<file path="src/rtl/ps2_pkg.sv">
// ps2_pkg: shared types and constants for the PS/2 keyboard decoder.
package ps2_pkg;
    typedef enum logic [1:0] {S_IDLE, S_DATA, S_PARITY, S_STOP} frame_state_t;
    localparam logic [7:0] PFX_E0 = 8'hE0;
    localparam logic [7:0] PFX_F0 = 8'hF0;
    localparam logic [7:0] PFX_E1 = 8'hE1;
    localparam logic [7:0] DISC_AA = 8'hAA;
    localparam logic [7:0] DISC_FA = 8'hFA;
    localparam logic [7:0] DISC_FE = 8'hFE;
    localparam logic [7:0] DISC_EE = 8'hEE;
    localparam logic [7:0] DISC_00 = 8'h00;
    localparam logic [7:0] DISC_FF = 8'hFF;
    localparam logic [2:0] PAUSE_SKIP = 3'd7;
    localparam int KEY_TOGGLE = 10;
    localparam int KEY_PRESSED = 9;
    localparam int KEY_EXT = 8;
    function automatic logic is_discard(input logic [7:0] b);
        return b inside {DISC_AA, DISC_FA, DISC_FE, DISC_EE, DISC_00, DISC_FF};
    endfunction
endpackage

</file>
<file path="src/rtl/ps2_frame_rx.sv">
// ps2_frame_rx: PS/2 synchroniser, clock filter, timeout and frame FSM.
// PS2_PARITY_CHECK_EN defined enforces odd parity; otherwise parity is ignored.
module ps2_frame_rx
    import ps2_pkg::*;
#(
    parameter int FILTER_LEN  = 4,
    parameter int TIMEOUT_CYC = 2048
) (
    input  logic       clk_sys,
    input  logic       reset_n,
    input  logic       i_ps2_clk,
    input  logic       i_ps2_data,
    output logic       o_byte_valid,
    output logic [7:0] o_byte,
    output logic       o_frame_err
);
    localparam int CW = $clog2(TIMEOUT_CYC);
    logic [1:0] r_clk_sync, r_dat_sync;
    logic [FILTER_LEN-1:0] r_filt;
    logic r_clk_f, r_strobe;
    frame_state_t r_state, w_state_nx;
    logic [2:0] r_bit, w_bit_nx;
    logic [7:0] r_sr, w_sr_nx;
    logic r_par, w_par_nx;
    logic [CW-1:0] r_cnt;
    logic r_stop_err, w_stop_err_nx;
    logic w_dat, w_fall, w_timeout, w_par_ok;
    assign w_dat = r_dat_sync[1];
    assign w_fall = r_clk_f & ~|r_filt;
    // a strobe in the same cycle as expiry wins: the bit still lands
    assign w_timeout = (r_state != S_IDLE) && !r_strobe && (r_cnt == CW'(TIMEOUT_CYC - 1));
`ifdef PS2_PARITY_CHECK_EN
    assign w_par_ok = ^{r_sr, r_par};
`else
    assign w_par_ok = 1'b1 | r_par;
`endif
    assign o_byte = r_sr;
    assign o_byte_valid = r_strobe && (r_state == S_STOP) && w_dat && w_par_ok;
    assign o_frame_err = r_stop_err | w_timeout;
    always_comb begin
        w_state_nx = r_state;
        w_bit_nx = r_bit;
        w_sr_nx = r_sr;
        w_par_nx = r_par;
        w_stop_err_nx = 1'b0;
        if (w_timeout)
            w_state_nx = S_IDLE;
        else if (r_strobe)
            case (r_state)
                S_IDLE: begin
                    w_state_nx = w_dat ? S_IDLE : S_DATA;
                    w_bit_nx = 3'd0;
                end
                S_DATA: begin
                    w_sr_nx = {w_dat, r_sr[7:1]};
                    w_bit_nx = r_bit + 3'd1;
                    w_state_nx = (r_bit == 3'd7) ? S_PARITY : S_DATA;
                end
                S_PARITY: begin
                    w_par_nx = w_dat;
                    w_state_nx = S_STOP;
                end
                default: begin
                    w_stop_err_nx = ~(w_dat & w_par_ok);
                    w_state_nx = S_IDLE;
                end
            endcase
    end
    always_ff @(posedge clk_sys or negedge reset_n) begin
        if (!reset_n) begin
            r_clk_sync <= '1;
            r_dat_sync <= '1;
            r_filt <= '1;
            r_clk_f <= 1'b1;
            r_strobe <= 1'b0;
            r_state <= S_IDLE;
            r_bit <= '0;
            r_sr <= '0;
            r_par <= 1'b0;
            r_cnt <= '0;
            r_stop_err <= 1'b0;
        end else begin
            r_clk_sync <= {r_clk_sync[0], i_ps2_clk};
            r_dat_sync <= {r_dat_sync[0], i_ps2_data};
            r_filt <= {r_filt[FILTER_LEN-2:0], r_clk_sync[1]};
            r_clk_f <= (&r_filt) ? 1'b1 : (~|r_filt) ? 1'b0 : r_clk_f;
            r_strobe <= w_fall;
            r_state <= w_state_nx;
            r_bit <= w_bit_nx;
            r_sr <= w_sr_nx;
            r_par <= w_par_nx;
            r_stop_err <= w_stop_err_nx;
            r_cnt <= (r_strobe || r_state == S_IDLE) ? '0 :
                     (r_cnt == CW'(TIMEOUT_CYC - 1)) ? r_cnt : r_cnt + 1'b1;
        end
    end
endmodule

</file>
<file path="src/rtl/ps2_key_decoder.sv">
// ps2_key_decoder: turns PS/2 frames into {toggle, pressed, extended, code} key events.
module ps2_key_decoder
    import ps2_pkg::*;
#(
    parameter int FILTER_LEN  = 4,
    parameter int TIMEOUT_CYC = 2048
) (
    input  logic        clk_sys,
    input  logic        reset_n,
    input  logic        ps2_clk_in,
    input  logic        ps2_data_in,
    output logic [10:0] ps2_key,
    output logic        frame_err
);
    logic w_byte_valid, w_frame_err;
    logic [7:0] w_byte;
    logic r_ext, r_brk, w_ext_nx, w_brk_nx;
    logic [2:0] r_skip, w_skip_nx;
    logic [10:0] r_key, w_key_nx;
    ps2_frame_rx #(.FILTER_LEN(FILTER_LEN), .TIMEOUT_CYC(TIMEOUT_CYC)) u_rx (
        .clk_sys     (clk_sys),
        .reset_n     (reset_n),
        .i_ps2_clk   (ps2_clk_in),
        .i_ps2_data  (ps2_data_in),
        .o_byte_valid(w_byte_valid),
        .o_byte      (w_byte),
        .o_frame_err (w_frame_err)
    );
    assign ps2_key = r_key;
    assign frame_err = w_frame_err;
    always_comb begin
        w_ext_nx = r_ext;
        w_brk_nx = r_brk;
        w_skip_nx = r_skip;
        w_key_nx = r_key;
        if (w_frame_err) begin
            w_ext_nx = 1'b0;
            w_brk_nx = 1'b0;
            w_skip_nx = 3'd0;
        end else if (w_byte_valid) begin
            if (r_skip != 3'd0)
                w_skip_nx = r_skip - 3'd1;
            else if (w_byte == PFX_E0)
                w_ext_nx = 1'b1;
            else if (w_byte == PFX_F0)
                w_brk_nx = 1'b1;
            else if (w_byte == PFX_E1)
                w_skip_nx = PAUSE_SKIP;
            else begin
                w_ext_nx = 1'b0;
                w_brk_nx = 1'b0;
                w_key_nx = is_discard(w_byte) ? r_key : {~r_key[KEY_TOGGLE], ~r_brk, r_ext, w_byte};
            end
        end
    end
    always_ff @(posedge clk_sys or negedge reset_n) begin
        if (!reset_n) begin
            r_ext <= 1'b0;
            r_brk <= 1'b0;
            r_skip <= 3'd0;
            r_key <= '0;
        end else begin
            r_ext <= w_ext_nx;
            r_brk <= w_brk_nx;
            r_skip <= w_skip_nx;
            r_key <= w_key_nx;
        end
    end
endmodule

</file>
<file path="config.mk">
export PLATFORM = asap7
export DESIGN_NAME = ps2_key_decoder
export DESIGN_NICKNAME = d
export VERILOG_FILES = /design/src/rtl/ps2_pkg.sv /design/src/rtl/ps2_frame_rx.sv /design/src/rtl/ps2_key_decoder.sv
export SDC_FILE = /design/constraint.sdc
export NUM_CORES = 1
export LEC_CHECK = 0
export BUFFER_PORTS_ARGS = -buffer_cell BUFx2_ASAP7_75t_R
export CELL_PAD_IN_SITES_DETAIL_PLACEMENT = 0
export CELL_PAD_IN_SITES_GLOBAL_PLACEMENT = 1
export CORE_ASPECT_RATIO = 1.1
export CORE_MARGIN = 1
export CORE_UTILIZATION = 53
export CORNER = TC
export DETAILED_ROUTE_END_ITERATION = 10
export PLACE_DENSITY_LB_ADDON = 0.1
export RECOVER_POWER = 100
export SLEW_MARGIN = 20
export SYNTH_ARGS = -nofsm -noshare
export SYNTH_HDL_FRONTEND = slang
export SYNTH_HIERARCHICAL = 1
export SYNTH_MINIMUM_KEEP_SIZE = 0
export SYNTH_SLANG_ARGS = --single-unit
export TNS_END_PERCENT = 50
</file>
<file path="constraint.sdc">
# times in ps, capacitances in fF
create_clock -name clk_sys -period 575 [get_ports clk_sys]
set_input_delay 172.5 -clock clk_sys [delete_from_list [all_inputs] [get_ports clk_sys]]
set_output_delay 172.5 -clock clk_sys [all_outputs]
set_load 0.5 [all_outputs]
</file>
# Word-level counts from Yosys, hierarchy flattened
# Cells that the tools add are included.
dict set report totals {
  out_inout_bits 12
  regBits 51
  elab_cells 106
  inputBits 4
}
dict set report classes {
  bitwise_logic 12
  add_sub_neg 3
  n_eq_ne 22
  reduce_logical 25
  n_mux 30
}
# operator count
set op_table {}
lappend op_table {{$eq A8 B8 Y1 const B} 8}
lappend op_table {{$mux W11} 2}
lappend op_table {{$mux W3} 6}
lappend op_table {{$mux W1} 17}
lappend op_table {{$reduce_and A4 Y1} 4}
lappend op_table {{$ne A3 B3 Y1 const B} 5}
lappend op_table {{$add A11 B1 Y11 const B} 1}
lappend op_table {{$eq A11 B11 Y1 const B} 1}
lappend op_table {{$not A1 Y1} 10}
lappend op_table {{$logic_not A8 Y1} 1}
lappend op_table {{$ne A2 B2 Y1 const B} 4}
lappend op_table {{$reduce_bool A2 Y1} 4}
lappend op_table {{$reduce_and A7 Y1} 1}
lappend op_table {{$mux W2} 3}
lappend op_table {{$pmux W2 S3} 1}
lappend op_table {{$pmux W3 S2} 1}
lappend op_table {{$reduce_and A3 Y1} 2}
lappend op_table {{$reduce_bool A3 Y1} 2}
lappend op_table {{$reduce_bool A6 Y1} 1}
lappend op_table {{$eq A2 B2 Y1 const B} 2}
lappend op_table {{$logic_and A1 B1 Y1} 4}
lappend op_table {{$reduce_or A4 Y1} 1}
lappend op_table {{$add A3 B1 Y3 const B} 1}
lappend op_table {{$eq A3 B3 Y1 const B} 1}
lappend op_table {{8 further kinds} 9}

# Longest topological paths before layout
# Gate-level depths: netlist of the first run.
dict set report depth {
  ltp_word 7
  mapped_depth 9
  depth_no_buf 7
}

# By module
# The synthesis of the first run kept the hierarchy.
# module cells_per_inst instances seq_area_each_um2 area_per_inst_um2
set by_module_without_submodules {}
lappend by_module_without_submodules {ps2_frame_rx 150 1 13.268 23.182}
lappend by_module_without_submodules {ps2_key_decoder 96 1 6.065 13.166}

# Worst setup path after synthesis of the first run
# OpenSTA, ideal clock, no wires.
dict set report synth_path {
  path_kind {register -> output}
  start {register u_rx.r_cnt[0]}
  end {output frame_err}
  path_buffers 2
  t_required_ps 402.5
  arrival_time_ps 250.5
  stages_incl_launch_ff 6
  slack_ps 152.0
  cell_sequence {DFFASRHQNx1 > OR5x1 > BUFx6f > NOR3x1 > BUFx2 > AO21x1}
}
dict set report synth_between {
  elab_chain_cells 3
}
# element line_no
set synth_lines {}
lappend synth_lines {{start: declaration} ps2_frame_rx.sv:25} ;# logic [CW-1:0] r_cnt;
lappend synth_lines {{start signal: assignment} ps2_frame_rx.sv:93} ;# r_cnt <= (r_strobe || r_state == S_IDLE) ? '0 :
lappend synth_lines {{$eq A11 B11 Y1} ps2_frame_rx.sv:31} ;# assign w_timeout = (r_state != S_IDLE) && !r_strobe && (r_cnt == CW'(TIMEOUT_CYC - 1));
lappend synth_lines {{$logic_and A1 B1 Y1} ps2_frame_rx.sv:31}
lappend synth_lines {{$or A1 B1 Y1} ps2_frame_rx.sv:39} ;# assign o_frame_err = r_stop_err | w_timeout;
lappend synth_lines {{end: declaration} ps2_key_decoder.sv:13} ;# output logic frame_err
# Every way passes these cells.

# Worst setup path in the final report of the first run
# Ends and elaborated chain as after synthesis.

==> results of run 1 <==
[cells by family after synthesis]
kind of cell / after synthesis / share of synthesized area [%]
and+or+nand+nor: 76 / 19.78
AOI/OAI and AO/OA: 60 / 17.85
other: 2 / 0.2407
buffers and inverters: 56 / 8.504
DFF: 51 / 53.19
xor gates and xnor gates: 1 / 0.4412
[layer usage]
layer	global-route usage (%)	share of wire [%]	wire length, um
M7	0	0	0
M6	0	0	0
M5	1.625	1.9	10
M4	1.688	5.7	30
M3	14.57	53	281
M2	14.69	39	207
[power breakdown]
group | switching (mW) | total, mW | internal [mW]
clock | 0.0323 | 0.0537 | 0.0214
combinational | 0.0506 | 0.0961 | 0.0455
sequential | 0.0220 | 0.138 | 0.116
[worst max-delay path by stage]
stage | to | startpoint | cells past startpoint | slack, ps
floorplan | frame_err | u_rx/r_cnt[0]$_DFFE_PN0P_ | 5 | 152
global placement | frame_err | u_rx/r_cnt[0]$_DFFE_PN0P_ | 4 | 157
detailed placement | frame_err | u_rx/r_cnt[0]$_DFFE_PN0P_ | 4 | 154
CTS | frame_err | u_rx/r_cnt[0]$_DFFE_PN0P_ | 4 | 81
global route | frame_err | u_rx/r_cnt[0]$_DFFE_PN0P_ | 4 | 67
finish | frame_err | u_rx/r_cnt[0]$_DFFE_PN0P_ | 4 | 81
[worst reg2reg max path, stage delays in order, from the launching register on]
cell	delay, ps
DFFASRHQNx1	100
OR4x1	50
INVx1	21
AND3x1	38
NAND2x1	22
OR4x1	70
NOR2x1	60
XNOR2x2	42
[sequential cells by signal, indices dropped and copies added (netlist names)]
signal	count
u_rx/r_dat_sync	2
u_rx/r_filt	4
r_brk	1
u_rx/r_stop_err	1
u_rx/r_strobe	1
u_rx/r_clk_sync	2
r_ext	1
u_rx/r_state	2
u_rx/r_cnt	11
ps2_key	11
u_rx/r_bit	3
r_skip	3
u_rx/o_byte	8
u_rx/r_clk_f	1
[cell usage in the layout (no fill, tap or decap)]
| cell | instances |
|---|---|
| AND2x2 | 2 |
| OAI22x1 | 2 |
| OR4x1 | 6 |
| XNOR2x2 | 1 |
| BUFx2 | 21 |
| AND3x1 | 8 |
| AND4x1 | 5 |
| AOI21x1 | 5 |
| NOR3x1 | 4 |
| NOR2x1 | 6 |
| OR5x1 | 2 |
| AOI22x1 | 1 |
| OR2x2 | 3 |
| INVx1 | 42 |
| AO21x1 | 7 |
| INVx4 | 1 |
| BUFx8 | 2 |
| OA21x2 | 27 |
| NAND2x1 | 21 |
| OA211x2 | 10 |
| DFFASRHQNx1 | 51 |
| OR4x2 | 1 |
| OR3x1 | 18 |
| OAI21x1 | 8 |
| TIEHIx1 | 51 |
[through the flow]
stage	area (um^2)	total power, mW
after floorplan	38.49	0.2215
after global placement	40.23	0.2366
after detailed placement	40.23	0.2377
after CTS	41.03	0.2900
after global routing	41.01	0.3005
final	41.01	0.2878
[cell type report]
| class | instances | share of cell area, % |
|---|---|---|
| Tie cell | 51 | 5.439 |
| Clock inverter | 1 | 0.2133 |
| Inverter | 42 | 4.479 |
| Multi-Input combinational cell | 137 | 33.74 |
| Sequential cell | 51 | 47.14 |
| Clock buffer | 7 | 1.742 |
| Tap cell | 62 | 4.408 |
| Timing Repair Buffer | 16 | 2.844 |
==> summary.md, run 1 <==
| Metric | Value |
|---|---|
| Status | `finished, final reports clean` |
| DRC | `0` |
| Layout Skew | `6.399 ps` |
| Final ANT Viol Nets | `0` |
| Gr ovfl total | `0` |
| Pre-CTS WS | `153.5 ps` |
| Final Util | `62.58%` |
| Peak VDD IR | `1541 uV` |
| PostCTS Resize Cnt | `0` |
| Routability congestion estimate | `0.5516` |
| Clock tree sinks | `51` |
| Final setup vio count | `0` |
| Filler cells | `400` |
| Final worst path period share | `85.94%` |
| Unrepaired setup endpoints after global routing | `false` |
| Router iterations before antenna repair | `4` |
| Max-slew violation count | `0` |
| Ant diodes | `0` |
| Post-synth top area share | `53.19%` |
| Placed Cells | `359` |
| WHS Path Cells | `1` |
| Bufs on Longest Clock Path | `2` |
| CP Max Fanout | `7` |
| Register area | `19.33 um^2` |
| DR vias | `2239` |
| Dpl hpwl | `374.3 um` |
| Core area | `65.54 um^2` |
| Most common cell in the netlist | `DFFASRHQNx1` |
| Die ar. | `105.7 um^2` |
| Post-CTS Setup Bufs | `0` |
| Critical path's largest stage delay | `86 ps` |
| Row count | `31` |
| Die span in y | `10.69 um` |
| Distinct cells, synth | `25` |
| Final Worst Setup Slack | `80.85 ps` |
| Share of cells above drive strength 1 | `22.30%` |
| I/O pin total | `16` |
| Mapped Avg Cell Area | `0.1478 um^2` |
| Seq/Total Area, Yosys | `53.19%` |
| CTS tree | `done` |
| Area contributors post-synth | `DFFASRHQNx1 (53%), OA21x2 (7.6%), INVx1 (5.1%)` |
| Max cap viols | `0` |
| Pwr Density | `7018 nW/um^2` |
| Vias per std cell | `6.101` |
| Total track usage | `6.699%` |
| Register clock-pin slew on the reported worst setup and hold paths | `45 ps` |
| H-tree depth | `2` |
| CTS root buffer | `BUFx2` |
| Most common flop cell mapped by yosys | `DFFASRHQNx1` |
| Minimum period implied by the final worst setup slack | `494.1 ps` |
| HP Class | `flop to flop` |
| RR Endpoint | `ps2_key[10]$_DFFE_PN0P_` |
| Worst-case reg-to-reg path depth | `7` |
| WHS Endpoint | `u_rx/r_dat_sync[1]$_DFF_PN1_` |
| Worst hold slack | `42.55 ps` |
| Footprint of the multi-input gates | `13.84 um^2` |
| Area Growth Syn to Fin | `12.84%` |
| HP Start | `u_rx/r_dat_sync[0]$_DFF_PN1_` |
| WL/cell | `1.444 um` |
| Data required, critical path | `403 ps` |
| Drt initial violations | `47` |
| Most area-hungry cell type in the Yosys netlist | `DFFASRHQNx1` |
| Port Buffer Count | `15` |
| Cts hold-fix bufs | `0` |
| CP max-delay cell | `DFFASRHQNx1` |
| Worst-margin pin slew | `238.7 ps` |
| Vias in the first global route | `2163` |
| Upper clock frequency limit | `2024 MHz` |
| Critical path arrival | `322 ps` |
| Synth warnings | `33` |
| Worst-Skew Late Latency | `58 ps` |
| Crit path buf inv count | `1` |
| Fraction of registers with async set/reset | `100.0%` |
| Initial core utilization | `55.46%` |
| Critical path launch point type | `flop` |
| Setup crit end kind | `output pin` |
| Largest net degree at the start of global routing | `52` |
| Mapped Cells | `246` |
| Crit path max-delay family | `simple AND/OR/NAND/NOR gates` |
| FF-to-FF setup slack | `159 ps` |
| Fin cells | `367` |
| Critical path, cell by cell | `OR5x1, NOR3x1, AO21x1, BUFx2` |
| Final Hold Vio Count | `0` |
| Top cells by instance count after synthesis | `DFFASRHQNx1 (51), INVx1 (42), OA21x2 (27)` |
| First-pass GRT wire length | `938 um` |
| Layout Nets | `308` |
| Mapped Area | `36.35 um^2` |
| Total CTS buffers | `5` |
| Routed WL | `530 um` |
| Crit path kind | `flop to output pin` |
| Setup_tns | `0 ps` |
| Die W | `9.895 um` |
| Worst rel slew slack | `25.42%` |
| #FFs+latches synth | `51` |
| FF-to-FF Start | `u_rx/r_state[0]$_DFFE_PN0P_` |
| P_leak | `26.36 nW` |
Power figures use the tool's default switching activity.
==> run 2: changes to the inputs <==
--- a/config.mk
+++ b/config.mk
@@ -10,10 +10,10 @@
 export CELL_PAD_IN_SITES_GLOBAL_PLACEMENT = 1
 export CORE_ASPECT_RATIO = 1.1
 export CORE_MARGIN = 1
-export CORE_UTILIZATION = 53
+export CORE_UTILIZATION = 45
 export CORNER = TC
 export DETAILED_ROUTE_END_ITERATION = 10
-export PLACE_DENSITY_LB_ADDON = 0.1
+export PLACE_DENSITY_LB_ADDON = 0.3
 export RECOVER_POWER = 100
 export SLEW_MARGIN = 20
 export SYNTH_ARGS = -nofsm -noshare
==> constraint.sdc (replaced) <==
# times in ps, capacitances in fF
create_clock -name clk_sys -period 427 [get_ports clk_sys]
set_input_delay 128.1 -clock clk_sys [delete_from_list [all_inputs] [get_ports clk_sys]]
set_output_delay 128.1 -clock clk_sys [all_outputs]
set_load 0.5 [all_outputs]
==> run 2 against run 1 <==
Compared with the run above:
- flip-flop and latch count stayed put
- sequential share of layout area decreased by 1.1 points
- final cell count up 4.6%
- clock power rose by 29%
- clock-buffer cell count down 1
- via count grew 2.5%
- global-route usage decreased by 0.89 points
- non-clock buffer count is 11 higher
- hold slack improved by 2.7 ps
==> summary.md, run 2 (synthesized netlist as in run 1, its figures left out) <==
| Metric | Value |
|---|---|
| Worst hold slack | `45.29 ps` |
| Final Hold Vio Count | `0` |
| Max-slew violation count | `0` |
| Setup_tns | `0 ps` |
| Worst rel slew slack | `40.44%` |
| CP max-delay cell | `DFFASRHQNx1` |
| Pwr Density | `9363 nW/um^2` |
| Critical path launch point type | `flop` |
| Register clock-pin slew on the reported worst setup and hold paths | `47 ps` |
| Crit path buf inv count | `1` |
| Worst-Skew Late Latency | `60 ps` |
| Upper clock frequency limit | `2474 MHz` |
| Drt initial violations | `48` |
| Unrepaired setup endpoints after global routing | `false` |
| Total CTS buffers | `5` |
| Largest net degree at the start of global routing | `40` |
| Most used routing layer | `M2` |
| Start point of the critical path | `u_rx/r_cnt[3]$_DFFE_PN0P_` |
| HP Start | `u_rx/r_clk_sync[0]$_DFF_PN1_` |
| Worst-case reg-to-reg path depth | `8` |
| WL/cell | `1.430 um` |
| Crit path kind | `flop to output pin` |
| Filler cells | `436` |
| Dpl hpwl | `380.2 um` |
| Initial core utilization | `46.41%` |
| Port Buffer Count | `15` |
| Max cap viols | `0` |
| GRT M2 Usage | `14.20%` |
| Cts hold-fix bufs | `0` |
| Routed WL | `549 um` |
| Worst-margin pin slew | `190.6 ps` |
| Crit path max-delay family | `flip-flops` |
| Final Worst Setup Slack | `22.81 ps` |
| DRC | `0` |
| Gr ovfl total | `0` |
| Critical path, cell by cell | `OR5x1, NOR3x1, AO21x2, BUFx2` |
| Final Power | `0.3936 mW` |
| Most frequent cells in the layout | `DFFASRHQNx1 (51), TIEHIx1 (51), INVx1 (42)` |
| Minimum period implied by the final worst setup slack | `404.2 ps` |
| Critical path's largest stage delay | `78 ps` |
| Die ar. | `120.8 um^2` |
| GR Layer Usage M4 | `1.919%` |
| Final ANT Viol Nets | `0` |
| Layout Nets | `319` |
| Status | `finished, final reports clean` |
| Critical path arrival | `276 ps` |
| Final setup vio count | `0` |
| Area Growth Syn to Fin | `15.64%` |
| Clock tree sinks | `51` |
| Pre-CTS WS | `31.53 ps` |
| Ant diodes | `0` |
| Critical path depth in cells | `4` |
| CTS tree | `done` |
| DR vias | `2295` |
| Layout Skew | `8.664 ps` |
| Footprint of the multi-input gates | `13.85 um^2` |
| FF-to-FF Start | `u_rx/r_state[1]$_DFFE_PN0P_` |
| Share of cells above drive strength 1 | `25.32%` |
| Router iterations before antenna repair | `4` |
| Register area | `19.33 um^2` |
| Peak VDD IR | `2345 uV` |
| H-tree depth | `2` |
| CP Max Fanout | `7` |
| Row count | `34` |
| Routability congestion estimate | `0.5234` |
| Setup crit end kind | `output pin` |
| Final worst path period share | `94.66%` |
| Vias per std cell | `5.977` |
| Die span in y | `11.43 um` |
| WHS Path Cells | `1` |
| P_leak | `27.70 nW` |
| Data required, critical path | `299 ps` |
| Bufs on Longest Clock Path | `2` |
| First-pass GRT wire length | `935 um` |
| Vias in the first global route | `2087` |
| Grt M3 use | `11.09%` |
| CTS root buffer | `BUFx2` |
| Core area | `78.32 um^2` |
| I/O pin total | `16` |
| HP Class | `flop to flop` |
| Total track usage | `5.805%` |
| Die W | `10.57 um` |
-- run 2: changes by cell type in the layout (fill, tap and decap cells not counted) --
cell / delta
INVx5: +1
AO21x2: +1
BUFx2: +4
AO21x1: -1
BUFx8: -1
BUFx3: +7
-- run 2: path summary, 6_finish.rpt --
kind,endpoint,slack [ps]
worst min-delay path,u_rx/r_clk_sync[1]$_DFF_PN1_,45
worst min register to register,u_rx/r_clk_sync[1]$_DFF_PN1_,45
worst max-delay path,frame_err,23
worst max register to register,ps2_key[10]$_DFFE_PN0P_,32
min in group asynchronous,ps2_key[0]$_DFFE_PN0P_,95
max in group asynchronous,u_rx/r_cnt[10]$_DFFE_PN0P_,225
-- run 2: final cells by class --
class	instances	area share, %
clock inverters	2	0.4509
repair buffers	27	4.925
flip-flops and latches	51	45.99
inverters	42	4.370
clock buffers	6	1.283
well taps	68	4.717
tie cells	51	5.307
multi-input cells	137	32.95
-- run 2: layer usage --
layer,share of wire [%],wire (um)
M7,0,0
M6,0,0
M5,1.8,10
M4,5.1,28
M3,51,278
M2,42,231
-- run 2: report_power, final --
group	switching [mW]	leakage (nW)	internal [mW]
Clock	0.0467	0.810	0.0226
Sequential	0.0228	8.13	0.156
Combinational	0.0768	18.8	0.0687
-- run 2: repair_timing --
action                     in CTS  in global routing
gates resized for setup         0                  1
hold endpoints to repair        0                  0
setup endpoints to repair       1                  1
setup buffers                   2                  5
-- run 2: per-stage QoR --
stage	util [%]	instance area [um^2]	instances
2_1_floorplan	-	38.49	295
3_3_place_gp	52.03	40.75	369
3_5_place_dp	52.03	40.75	369
4_1_cts	53.18	41.66	379
5_1_grt	53.67	42.03	384
6_report	53.67	42.03	384
==> run 3: changes to the inputs <==
--- a/config.mk
+++ b/config.mk
@@ -10,7 +10,7 @@
 export CELL_PAD_IN_SITES_GLOBAL_PLACEMENT = 1
 export CORE_ASPECT_RATIO = 1.1
 export CORE_MARGIN = 1
-export CORE_UTILIZATION = 45
+export CORE_UTILIZATION = 49
 export CORNER = TC
 export DETAILED_ROUTE_END_ITERATION = 10
 export PLACE_DENSITY_LB_ADDON = 0.3
==> constraint.sdc (replaced) <==
# times in ps, capacitances in fF
create_clock -name clk_sys -period 408 [get_ports clk_sys]
set_input_delay 122.4 -clock clk_sys [delete_from_list [all_inputs] [get_ports clk_sys]]
set_output_delay 122.4 -clock clk_sys [all_outputs]
set_load 0.5 [all_outputs]
==> run 3 against run 2 <==
Compared with the run above:
- register-to-register slack improved by 17 ps
- clock skew decreased by 1.8 ps
- non-clock buffer count decreased by 1
==> summary.md, run 3 (synthesized netlist as in run 1, its figures left out) <==
| Metric | Value |
|---|---|
| Status | `finished, final reports clean` |
| Data required, critical path | `286 ps` |
| CP max-delay cell | `DFFASRHQNx1` |
| HP Start | `u_rx/r_clk_sync[1]$_DFF_PN1_` |
| Filler cells | `420` |
| Router iterations before antenna repair | `3` |
| Layout Nets | `318` |
| WL/cell | `1.425 um` |
| Routed WL | `543 um` |
| HP Class | `flop to flop` |
| CTS root buffer | `BUFx2` |
| Critical path, cell by cell | `OR5x1, NOR3x1, AO21x1, BUFx2` |
| Largest net degree at the start of global routing | `41` |
| H-tree depth | `2` |
| Worst rel slew slack | `40.59%` |
| Gr ovfl total | `0` |
| WHS Path Cells | `1` |
| Ant diodes | `0` |
| Critical path's largest stage delay | `91 ps` |
| GR Layer Usage M4 | `1.926%` |
| Dpl hpwl | `378.3 um` |
| P_leak | `27.60 nW` |
| DR vias | `2283` |
| Switch Pwr | `0.1508 mW` |
| Port Buffer Count | `15` |
| Initial core utilization | `50.03%` |
| Die span in y | `11.03 um` |
| Cts hold-fix bufs | `0` |
| Clock tree sinks | `51` |
| Clock group share of total power | `18.6%` |
| Die ar. | `112.6 um^2` |
| Most used routing layer | `M2` |
| DRC | `0` |
| Worst-margin pin slew | `190.1 ps` |
| Setup crit end kind | `output pin` |
| FF-to-FF setup slack | `50 ps` |
| Switching share of total power | `36.00%` |
| Drt initial violations | `33` |
| RR Endpoint | `ps2_key[10]$_DFFE_PN0P_` |
| Seq pwr share | `44.3%` |
| Critical path launch point type | `flop` |
| Worst-Skew Late Latency | `57 ps` |
| Register area | `19.33 um^2` |
| WHS Endpoint | `u_rx/r_filt[0]$_DFF_PN1_` |
| CTS tree | `done` |
| Final ANT Viol Nets | `0` |
| Max cap viols | `0` |
| Total CTS buffers | `5` |
| Footprint of the multi-input gates | `13.85 um^2` |
| First-pass GRT wire length | `927 um` |
| Setup_tns | `0 ps` |
| GRT M2 Usage | `14.72%` |
| Unrepaired setup endpoints after global routing | `false` |
| Total track usage | `6.299%` |
| Final setup vio count | `0` |
| Pwr Density | `9983 nW/um^2` |
| Final Util | `57.76%` |
| Vias in the first global route | `2106` |
| Worst-case reg-to-reg path depth | `8` |
| Critical path arrival | `273 ps` |
| Core area | `72.65 um^2` |
| Grt M3 use | `12.68%` |
| Register clock-pin slew on the reported worst setup and hold paths | `45 ps` |
| Bufs on Longest Clock Path | `2` |
| Final Hold Vio Count | `0` |
| Minimum period implied by the final worst setup slack | `395.6 ps` |
| Max-slew violation count | `0` |
| Final Worst Setup Slack | `12.36 ps` |
| Logic pwr share | `37.1%` |
| Routability congestion estimate | `0.5185` |
| Layout Skew | `6.884 ps` |
| Most frequent cells in the layout | `DFFASRHQNx1 (51), TIEHIx1 (51), INVx1 (42)` |
| CP Max Fanout | `6` |
| Share of cells above drive strength 1 | `25.08%` |
| Area Growth Syn to Fin | `15.44%` |
| FF-to-FF Start | `u_rx/r_state[0]$_DFFE_PN0P_` |
| Row count | `33` |
| Die W | `10.21 um` |
| Upper clock frequency limit | `2528 MHz` |
| I/O pin total | `16` |
| Final worst path period share | `96.97%` |
| Crit path kind | `flop to output pin` |
| Vias per std cell | `5.992` |
| Worst hold slack | `44.51 ps` |
| Int Power | `0.2681 mW` |
| Pre-CTS WS | `55.49 ps` |
| Peak VDD IR | `2653 uV` |
run 3: worst max-delay path, delay by kind of cell (launching register included):
kind | cells | cell delay (ps)
buffers and inverters | 1 | 20
and+or+nand+nor | 2 | 78
AOI/OAI and AO/OA | 1 | 26
DFF | 1 | 91
run 3: timing repair:
| item | in CTS | in global routing |
|---|---|---|
| gates resized for setup | 0 | 1 |
| setup buffers | 1 | 3 |
| endpoints found under the setup margin | 1 | 1 |
run 3: worst max path at each step:
stage                                         end                       from  cells past startpoint
after global routing                    frame_err  u_rx/r_cnt[8]$_DFFE_PN0P_                      4
after CTS                               frame_err  u_rx/r_cnt[1]$_DFFE_PN0P_                      4
after floorplan                         frame_err  u_rx/r_cnt[0]$_DFFE_PN0P_                      5
after global placement    ps2_key[10]$_DFFE_PN0P_  u_rx/r_cnt[0]$_DFFE_PN0P_                      7
final                                   frame_err  u_rx/r_cnt[8]$_DFFE_PN0P_                      4
after detailed placement  ps2_key[10]$_DFFE_PN0P_  u_rx/r_cnt[0]$_DFFE_PN0P_                      7
run 3: per-layer routing:
layer,wire (um),share of wire (%)
M7,0,0
M6,0,0
M5,10,1.8
M4,28,5.2
M3,283,52
M2,220,41
run 3: power groups by stage:
stage | clock (mW) | combinational, mW | sequential (mW)
after floorplan | 0 | 0.122 | 0.190
after detailed placement | 0 | 0.144 | 0.194
after global routing | 0.0829 | 0.164 | 0.188
after CTS | 0.0791 | 0.149 | 0.188
final | 0.0779 | 0.156 | 0.185
after global placement | 0 | 0.143 | 0.194
run 3: stage by stage:
step	instances	area, um^2	total power, mW
after floorplan	295	38.49	0.3121
after global placement	369	40.87	0.3364
after detailed placement	369	40.87	0.3374
after CTS	378	41.77	0.4153
after global routing	381	41.96	0.4353
final	381	41.96	0.4189
run 3: layout make-up:
type / count / area share [%]
Inverter: 42 / 4.378
Clock inverter: 1 / 0.1737
Sequential cell: 51 / 46.07
Tap cell: 66 / 4.587
Multi-Input combinational cell: 137 / 33.01
Clock buffer: 7 / 1.772
Tie cell: 51 / 5.316
Timing Repair Buffer: 26 / 4.691
